**src/rtl/multicycle_control.sv**
```systemverilog
// Multicycle MIPS main control: Moore FSM that sequences the shared datapath
// (single memory, single ALU, IR/MDR/A/B/ALUOut) one state per cycle.
// Supports R-type, ADDI, LW, SW, BEQ, BNE and J; waits on memory via mem_ready.
//
// Ports
//   clk, rst            clock (rising edge), synchronous active-high reset
//   opcode[5:0]         IR[31:26], held stable except in the cycle IR loads
//   mem_ready           memory completes the current read/write this cycle
//   pcWrite             unconditional PC load
//   pcWriteCond         PC load gated by branch condition
//   branchNe            branch condition select: 1 !zero (BNE), 0 zero (BEQ)
//   pcSource[1:0]       PC source: 00 ALU result, 01 ALUOut, 10 jump target
//   iorD                memory address: 0 PC, 1 ALUOut
//   memRead, memWrite   memory strobes
//   irWrite             IR load
//   regDest             register write address: 0 rt, 1 rd
//   memToReg            writeback data: 0 ALUOut, 1 MDR
//   regWrite            register-file write enable
//   aluSrcA             ALU A: 0 PC, 1 A
//   aluSrcB[1:0]        ALU B: 00 B, 01 4, 10 signext imm, 11 signext imm<<2
//   aluOp[1:0]          00 add, 01 sub, 10 decode funct
//   retire              one-cycle pulse in the final state of an instruction
//   illegal_op          one-cycle pulse in DECODE for an unsupported opcode
//   state[3:0]          current FSM state (debug)
module multicycle_control #(
  parameter bit SW_EN = 1'b1
) (
  input  logic       clk,
  input  logic       rst,
  input  logic [5:0] opcode,
  input  logic       mem_ready,
  output logic       pcWrite,
  output logic       pcWriteCond,
  output logic       branchNe,
  output logic [1:0] pcSource,
  output logic       iorD,
  output logic       memRead,
  output logic       memWrite,
  output logic       irWrite,
  output logic       regDest,
  output logic       memToReg,
  output logic       regWrite,
  output logic       aluSrcA,
  output logic [1:0] aluSrcB,
  output logic [1:0] aluOp,
  output logic       retire,
  output logic       illegal_op,
  output logic [3:0] state
);

  localparam int unsigned STATE_W = 4;

  localparam logic [5:0] OP_RTYPE = 6'h00;
  localparam logic [5:0] OP_J     = 6'h02;
  localparam logic [5:0] OP_BEQ   = 6'h04;
  localparam logic [5:0] OP_BNE   = 6'h05;
  localparam logic [5:0] OP_ADDI  = 6'h08;
  localparam logic [5:0] OP_LW    = 6'h23;
  localparam logic [5:0] OP_SW    = 6'h2B;

  localparam logic [1:0] PCSRC_ALU    = 2'b00;
  localparam logic [1:0] PCSRC_ALUOUT = 2'b01;
  localparam logic [1:0] PCSRC_JUMP   = 2'b10;

  localparam logic [1:0] SRCB_B     = 2'b00;
  localparam logic [1:0] SRCB_FOUR  = 2'b01;
  localparam logic [1:0] SRCB_IMM   = 2'b10;
  localparam logic [1:0] SRCB_IMMSH = 2'b11;

  localparam logic [1:0] ALUOP_ADD   = 2'b00;
  localparam logic [1:0] ALUOP_SUB   = 2'b01;
  localparam logic [1:0] ALUOP_FUNCT = 2'b10;

  typedef enum logic [STATE_W-1:0] {
    FETCH  = 4'd0,
    DECODE = 4'd1,
    MEMADR = 4'd2,
    MEMRD  = 4'd3,
    MEMWB  = 4'd4,
    MEMWR  = 4'd5,
    EXEC   = 4'd6,
    RWB    = 4'd7,
    ADDIEX = 4'd8,
    ADDIWB = 4'd9,
    BRANCH = 4'd10,
    JUMP   = 4'd11
  } state_t;

  state_t state_q;
  state_t state_d;

  // SW is only a legal store when the build enables it.
  logic sw_legal;
  assign sw_legal = SW_EN && (opcode == OP_SW);

  // State register.
  always_ff @(posedge clk) begin
    if (rst) begin
      state_q <= FETCH;
    end else begin
      state_q <= state_d;
    end
  end

  // Next-state and per-state controls.
  always_comb begin
    state_d     = state_q;
    pcWrite     = 1'b0;
    pcWriteCond = 1'b0;
    branchNe    = 1'b0;
    pcSource    = PCSRC_ALU;
    iorD        = 1'b0;
    memRead     = 1'b0;
    memWrite    = 1'b0;
    irWrite     = 1'b0;
    regDest     = 1'b0;
    memToReg    = 1'b0;
    regWrite    = 1'b0;
    aluSrcA     = 1'b0;
    aluSrcB     = SRCB_B;
    aluOp       = ALUOP_ADD;
    retire      = 1'b0;
    illegal_op  = 1'b0;

    case (state_q)
      FETCH: begin
        // PC+4 computed every fetch cycle; IR and PC commit only when memory delivers.
        memRead  = 1'b1;
        aluSrcB  = SRCB_FOUR;
        pcSource = PCSRC_ALU;
        irWrite  = mem_ready;
        pcWrite  = mem_ready;
        if (mem_ready) begin
          state_d = DECODE;
        end
      end

      DECODE: begin
        // Speculative branch target into ALUOut.
        aluSrcB = SRCB_IMMSH;
        case (opcode)
          OP_RTYPE:      state_d = EXEC;
          OP_ADDI:       state_d = ADDIEX;
          OP_LW:         state_d = MEMADR;
          OP_BEQ,
          OP_BNE:        state_d = BRANCH;
          OP_J:          state_d = JUMP;
          default: begin
            if (sw_legal) begin
              state_d = MEMADR;
            end else begin
              illegal_op = 1'b1;
              state_d    = FETCH;
            end
          end
        endcase
      end

      MEMADR: begin
        aluSrcA = 1'b1;
        aluSrcB = SRCB_IMM;
        if (opcode == OP_LW) begin
          state_d = MEMRD;
        end else if (sw_legal) begin
          state_d = MEMWR;
        end else begin
          state_d = FETCH;
        end
      end

      MEMRD: begin
        memRead = 1'b1;
        iorD    = 1'b1;
        if (mem_ready) begin
          state_d = MEMWB;
        end
      end

      MEMWB: begin
        regWrite = 1'b1;
        memToReg = 1'b1;
        retire   = 1'b1;
        state_d  = FETCH;
      end

      MEMWR: begin
        // The store retires in the cycle memory accepts it.
        memWrite = 1'b1;
        iorD     = 1'b1;
        retire   = mem_ready;
        if (mem_ready) begin
          state_d = FETCH;
        end
      end

      EXEC: begin
        aluSrcA = 1'b1;
        aluSrcB = SRCB_B;
        aluOp   = ALUOP_FUNCT;
        state_d = RWB;
      end

      RWB: begin
        regWrite = 1'b1;
        regDest  = 1'b1;
        retire   = 1'b1;
        state_d  = FETCH;
      end

      ADDIEX: begin
        aluSrcA = 1'b1;
        aluSrcB = SRCB_IMM;
        state_d = ADDIWB;
      end

      ADDIWB: begin
        regWrite = 1'b1;
        retire   = 1'b1;
        state_d  = FETCH;
      end

      BRANCH: begin
        // Subtract A-B for the zero flag; PC takes ALUOut (target from DECODE).
        aluSrcA     = 1'b1;
        aluSrcB     = SRCB_B;
        aluOp       = ALUOP_SUB;
        pcWriteCond = 1'b1;
        pcSource    = PCSRC_ALUOUT;
        branchNe    = (opcode == OP_BNE);
        retire      = 1'b1;
        state_d     = FETCH;
      end

      JUMP: begin
        pcWrite  = 1'b1;
        pcSource = PCSRC_JUMP;
        retire   = 1'b1;
        state_d  = FETCH;
      end

      default: begin
        state_d = FETCH;
      end
    endcase

    // Reset silences every strobe so an aborted instruction cannot write.
    if (rst) begin
      pcWrite     = 1'b0;
      pcWriteCond = 1'b0;
      branchNe    = 1'b0;
      pcSource    = PCSRC_ALU;
      iorD        = 1'b0;
      memRead     = 1'b0;
      memWrite    = 1'b0;
      irWrite     = 1'b0;
      regDest     = 1'b0;
      memToReg    = 1'b0;
      regWrite    = 1'b0;
      aluSrcA     = 1'b0;
      aluSrcB     = SRCB_B;
      aluOp       = ALUOP_ADD;
      retire      = 1'b0;
      illegal_op  = 1'b0;
    end
  end

  assign state = STATE_W'(state_q);

endmodule

```
**config.mk**
```make
export PLATFORM = asap7
export DESIGN_NAME = multicycle_control
export DESIGN_NICKNAME = d
export VERILOG_FILES = /design/src/rtl/multicycle_control.sv
export SDC_FILE = /design/constraint.sdc
export NUM_CORES = 1
export LEC_CHECK = 0
export ABC_AREA = 1
export BUFFER_PORTS_ARGS = -buffer_cell BUFx2_ASAP7_75t_R
export CAP_MARGIN = 5
export CORE_MARGIN = 1
export CORE_UTILIZATION = 45
export CORNER = WC
export DETAILED_ROUTE_END_ITERATION = 8
export HOLD_SLACK_MARGIN = 15.0
export PLACE_DENSITY = 0.74
export SLEW_MARGIN = 25
export SYNTH_ARGS = -nofsm -noshare
export SYNTH_HDL_FRONTEND = slang
export SYNTH_SLANG_ARGS = --single-unit
```
**constraint.sdc**
```tcl
# times in ps, capacitances in fF
create_clock -name clk -period 387 [get_ports clk]
set_input_delay 38.7 -clock clk [delete_from_list [all_inputs] [get_ports clk]]
set_output_delay 38.7 -clock clk [all_outputs]
set_load 1 [all_outputs]
```
==> results of run 1 <==
==> cells by family after synthesis <==
kind of cell           count (synthesis)  share of synthesized area
AOI/OAI and AO/OA                     23                     0.2332
buffers and inverters                 21                     0.1225
DFF                                    4                     0.1054
and+or+nand+nor                       63                     0.5389
==> routing by layer <==
metal / global-route usage / vias to the layer above
M7: 0 / -
M6: 0 / 0
M5: 0.03565 / 0
M4: 0.01616 / 19
M3: 0.1501 / 61
M2: 0.1258 / 541
M1: - / 437
==> Yosys cell counts (all sizes together) <==
cell and number:
AND2 9, AND3 9, AO21 5, AO22 1
AOI21 5, AOI211 1, BUF 5, DFFHQN 4
INV 16, NAND2 15, NOR2 23, NOR3 2
OA21 3, OAI21 8, OR2 2, OR3 3
==> area by class of cell <==
class | count | share of cell area
multi-input cells | 86 | 0.5598
repair buffers | 45 | 0.2234
flip-flops and latches | 4 | 0.07634
well taps | 36 | 0.06786
inverters | 16 | 0.05844
clock buffers | 3 | 0.01414
==> power by group through the flow <==
stage / logic [uW] / registers [uW] / clock network, uW
final: 75.4 / 19.0 / 10.0
after detailed placement: 66.5 / 19.5 / 0
after global routing: 79.1 / 19.1 / 10.4
after global placement: 65.9 / 19.4 / 0
after CTS: 74.4 / 18.8 / 10.0
after floorplan: 52.7 / 17.7 / 0
==> worst max-delay path, stage by stage (launching register included) <==
cell and delay (ps):
DFFHQNx2 113, BUFx6f 40, AND2x4 29, AND3x4 39, AO21x2 40, OR2x2 35, BUFx3 27
==> worst max path at each step <==
stage / startpoint / to / slack [ps] / depth (start not counted)
floorplan: state[1] / aluSrcB[1] / 39 / 6
global placement: state[1] / aluSrcB[1] / 16 / 7
detailed placement: state[1] / aluSrcB[1] / 12 / 7
CTS: state[1] / retire / -27 / 6
global route: state[1] / aluSrcB[1] / -37 / 6
finish: state[1] / retire / -29 / 6
==> per-stage QoR <==
stage                     total power (uW)  cell area, um^2  utilization  cells
after floorplan                      70.38            11.07            -    111
after global placement               85.25            14.22       0.5952    177
after detailed placement             85.94            14.22       0.5952    177
after CTS                            103.2            15.37       0.6435    189
after global routing                 108.6            15.47       0.6477    190
final                                104.4            15.47       0.6477    190
==> repair_timing <==
action / 4_1_cts / 5_1_grt
setup buffers: 9 / 1
resized for setup: 4 / 2
pin swaps: 3 / 2
setup endpoints to repair: 5 / 13
==> impl_metrics.ini, run 1 <==
[placed_design]
portBuffers = 31
place_ws_ps = 11.90
gp_congestion = 0.4835
hpwl_um = 216.9

[floorplan]
ioPinCount = 32
die_height_um = 6.958
initial_core_util = 0.4634
rows = 18
dieArea_um2 = 48.41
die_w_um = 6.958
core_um2 = 23.88

[setup_path]
critical_path_class = reg -> out
arrival_ps = 377
worstPathMaxFanout = 4
worstSetupStartpointType = flip-flop
endpoint_kind = primary output
reg2reg_slack_ps = 27
crit_required_ps = 348
r2r_cells = 8
r2r_end = state[2]
rr_startpoint = state[1]

[finish]
layout_commonest_cell = BUFx2
antenna_cells = 0
nNetsFinal = 165
multi_input_area_um2 = 8.661
regArea_um2 = 1.181
layout_common_cells = BUFx2, NOR2x1, NAND2x1
num-fill-cells = 147
area_growth_pct = 39.79
final_layout_size_suffix_gt1_frac = 0.4935
largest_reg_flops = 4

[sta]
fmax_mhz = 2405
max_slew_margin = 0.6822
whs_ps = 52.15
setup_viol = 9
fin_skew_ps = 2.437
tns_ps = -90.34
tightest_slew_ps = 101.7
hold_viol = 0
slew_violations = 0
rsz0062_at_grt = yes
period_share = 1.075
worst_slack_ps = -28.87
fin_crit_ps = 415.9

[synthesis]
syn_area_um2 = 11.07
syn_nets = 120
synth.avg_cell_area_um2 = 0.09969
synth_area_leader_cell = NOR2x1
synth_cell_types = 27
yosys_warnings = 1
postSynthCellCount = 111
yosys_register_bits = 4
synthTopCellsByArea = NOR2x1, NAND2x1, DFFHQNx1
ys_seq_area_frac = 0.1054
yosys.area.top_type_share = 0.1739

[drt]
top_layer_used = M5
wire_per_inst_um = 1.332
first_iter_violations = 2
wl_m3_um = 134
first_pass_iters = 2
drt-m2-wl_um = 85
dr_wl_m4_um = 19
drtAntennaViolNets = 0
drc = 0
drt-total-wl_um = 253
vias = 1058
via_per_inst = 5.568

[worst_hold_path]
holdPathStages = 4
holdCritStartpoint = mem_ready
hold_path_class = in -> reg
hold_end = state[2]

[global_routing]
overflow = 0
grtUsageTotal = 0.06762
grt_first_pass_wirelength_um = 427
first_global_vias = 1035
grt_max_degree = 10

[clock_tree]
cts_inserted_buffers = 3
htreeDepth = 1
cts-hold-fix-buffers = 0
cts.root.buffer_cell = BUFx2
insertion_delay_ps = 51
clk_pin_slew_worst_paths_ps = 16
cts_tree = done
cts.sinks = 4
cts.path.max_buffers = 2

[pwr]
switching_power_uw = 47.58
internal_power_uw = 56.61
switching_share = 0.4557
sequentialPowerShare = 0.182
power.density_nw_per_um2 = 6750
vdd_drop_max_mv = 2.890
p_clk_frac = 0.096
p_leak_uw = 0.2266
p_comb_frac = 0.723

[status]
status = complete, but fails checks
violations = negative setup slack

[run]
cap_violations = 0
Note: power is estimated with default switching activity, not from simulation.
==> inputs of run 2 (changes only) <==
Settings changed: BUFFER_PORTS_ARGS -buffer_cell BUFx2_ASAP7_75t_R to -buffer_cell BUFx3_ASAP7_75t_R.
==> run 2 against run 1 <==
Against the previous run: the run still ends with negative setup slack unresolved; sequential share of layout area is 0.17 points lower; sequential power is 3% higher; critical path type unchanged; largest cell class unchanged; clock skew is 0.31 ps lower; critical endpoint unchanged; worst hold slack worse by 4.3 ps; wire length is 3.2% lower.
==> impl_metrics.ini, run 2 (synthesis results as in run 1) <==
[status]
status = complete, but fails checks
violations = negative setup slack

[clock_tree]
cts.sinks = 4
insertion_delay_ps = 50
clk_pin_slew_worst_paths_ps = 15
cts.root.buffer_cell = BUFx2
cts.path.max_buffers = 2
cts-hold-fix-buffers = 0
cts_tree = done
cts_inserted_buffers = 3
htreeDepth = 1

[setup_path]
path_cells = BUFx6f, AND2x4, AND3x4, AO21x2, OR2x2, BUFx3
cp_slowest_cell = DFFHQNx2
crit_start = state[1]
rr_startpoint = state[1]
critical_path_class = reg -> out
critical_path.max_stage_delay_ps = 110
endpoint_kind = primary output
crit_required_ps = 348
cp-endpoint = retire
arrival_ps = 375
worstPathMaxFanout = 4
r2r_end = state[2]
r2r_cells = 8
reg2reg_slack_ps = 31
worstSetupStartpointType = flip-flop

[drt]
dr_wl_m4_um = 13
drt-total-wl_um = 245
drtAntennaViolNets = 0
vias = 1025
via_per_inst = 5.395
first_pass_iters = 2
drc = 0
drt-m2-wl_um = 89
first_iter_violations = 8
wire_per_inst_um = 1.289
wl_m3_um = 130

[sta]
tns_ps = -80.36
fmax_mhz = 2419
rsz0062_at_grt = yes
hold_viol = 0
tightest_slew_ps = 106.7
fin_crit_ps = 413.5
max_slew_margin = 0.6666
fin_skew_ps = 2.125
whs_ps = 47.83
period_share = 1.068
worst_slack_ps = -26.45
slew_violations = 0
setup_viol = 5

[pwr]
vdd_drop_max_mv = 2.885
p_total_uw = 108.8
p_leak_uw = 0.2545
power.density_nw_per_um2 = 6796

[global_routing]
first_global_vias = 1037
use_m3 = 0.1481
grt_max_degree = 12
grtUsageTotal = 0.06639
overflow = 0
grtUsagem4 = 0.01020
m2_usage = 0.1321
busiest_layer = M3
grt_first_pass_wirelength_um = 430

[placed_design]
gp_congestion = 0.4816
hpwl_um = 206.3
portBuffers = 31

[run]
cap_violations = 0

[finish]
largest_reg_flops = 4
num-fill-cells = 170
nNetsFinal = 165
layout_common_cells = BUFx3, NOR2x1, NAND2x1, BUFx2, INVx1
antenna_cells = 0
layout_commonest_cell = BUFx3
final_layout_size_suffix_gt1_frac = 0.5065
regArea_um2 = 1.196
multi_input_area_um2 = 8.719
area_growth_pct = 44.67

[floorplan]
die_w_um = 6.958
dieArea_um2 = 48.41
initial_core_util = 0.4634
die_height_um = 6.958
core_um2 = 23.88
rows = 18
ioPinCount = 32

[worst_hold_path]
hold_path_class = in -> reg
run 2: cell count changes in the layout (fill, tap and decap cells not counted):
cell and delta:
BUFx2 -27, BUFx3 +26, BUFx6f +1, DFFHQNx1 -1, DFFHQNx2 +1, INVx2 -1
INVx3 +1, NOR2x1 -1, NOR2x2 +1
run 2: how the worst min path moves through the flow:
stage              start       end  slack, ps  cells past startpoint
4_1_cts        mem_ready  state[2]         48                      4
2_1_floorplan  mem_ready  state[2]         70                      3
6_report       mem_ready  state[2]         48                      4
3_3_place_gp   mem_ready  state[2]        100                      4
3_5_place_dp   mem_ready  state[2]        101                      4
5_1_grt        mem_ready  state[2]         49                      4
run 2: power breakdown:
part | switching, uW | internal, uW | leakage [uW]
clock network | 3.82 | 6.06 | 0.00283
logic | 39.2 | 39.8 | 0.240
registers | 5.00 | 14.6 | 0.0119
total | 48.1 | 60.5 | 0.254
run 2: area by class of cell:
class,count,share of cell area
tap,36,0.06557
timing repair buffer,45,0.2441
multi-input combinational,86,0.5446
clock buffer,3,0.01366
sequential,4,0.07468
inverter,16,0.05738
run 2: critical path, delay by kind of cell, from the launching register on:
kind | cells | cell delay (ps)
DFF | 1 | 110
AOI/OAI and AO/OA | 1 | 40
buffers and inverters | 2 | 68
and+or+nand+nor | 3 | 104
run 2: timing repair:
item,CTS,global route
pin swaps,3,0
setup buffers,8,3
resized for setup,5,1
endpoints found under the setup margin,10,11
endpoints found under the hold margin,0,0
run 2: layer usage:
| layer | up-vias | part of all wire |
|---|---|---|
| M4 | 18 | 0.053 |
| M1 | 437 | - |
| M2 | 509 | 0.36 |
| M6 | 0 | 0 |
| M7 | - | 0 |
| M5 | 0 | 0.049 |
| M3 | 61 | 0.53 |
run 2: stage by stage:
| stage | utilization | cells | setup WS [ps] | cell area, um^2 |
|---|---|---|---|---|
| after floorplan | - | 111 | 39.08 | 11.07 |
| after global placement | 0.6111 | 176 | 18.44 | 14.59 |
| after detailed placement | 0.6111 | 176 | 16.07 | 14.59 |
| after CTS | 0.6606 | 187 | -22.46 | 15.78 |
| after global routing | 0.6703 | 190 | -33.08 | 16.01 |
| final | 0.6703 | 190 | -26.45 | 16.01 |
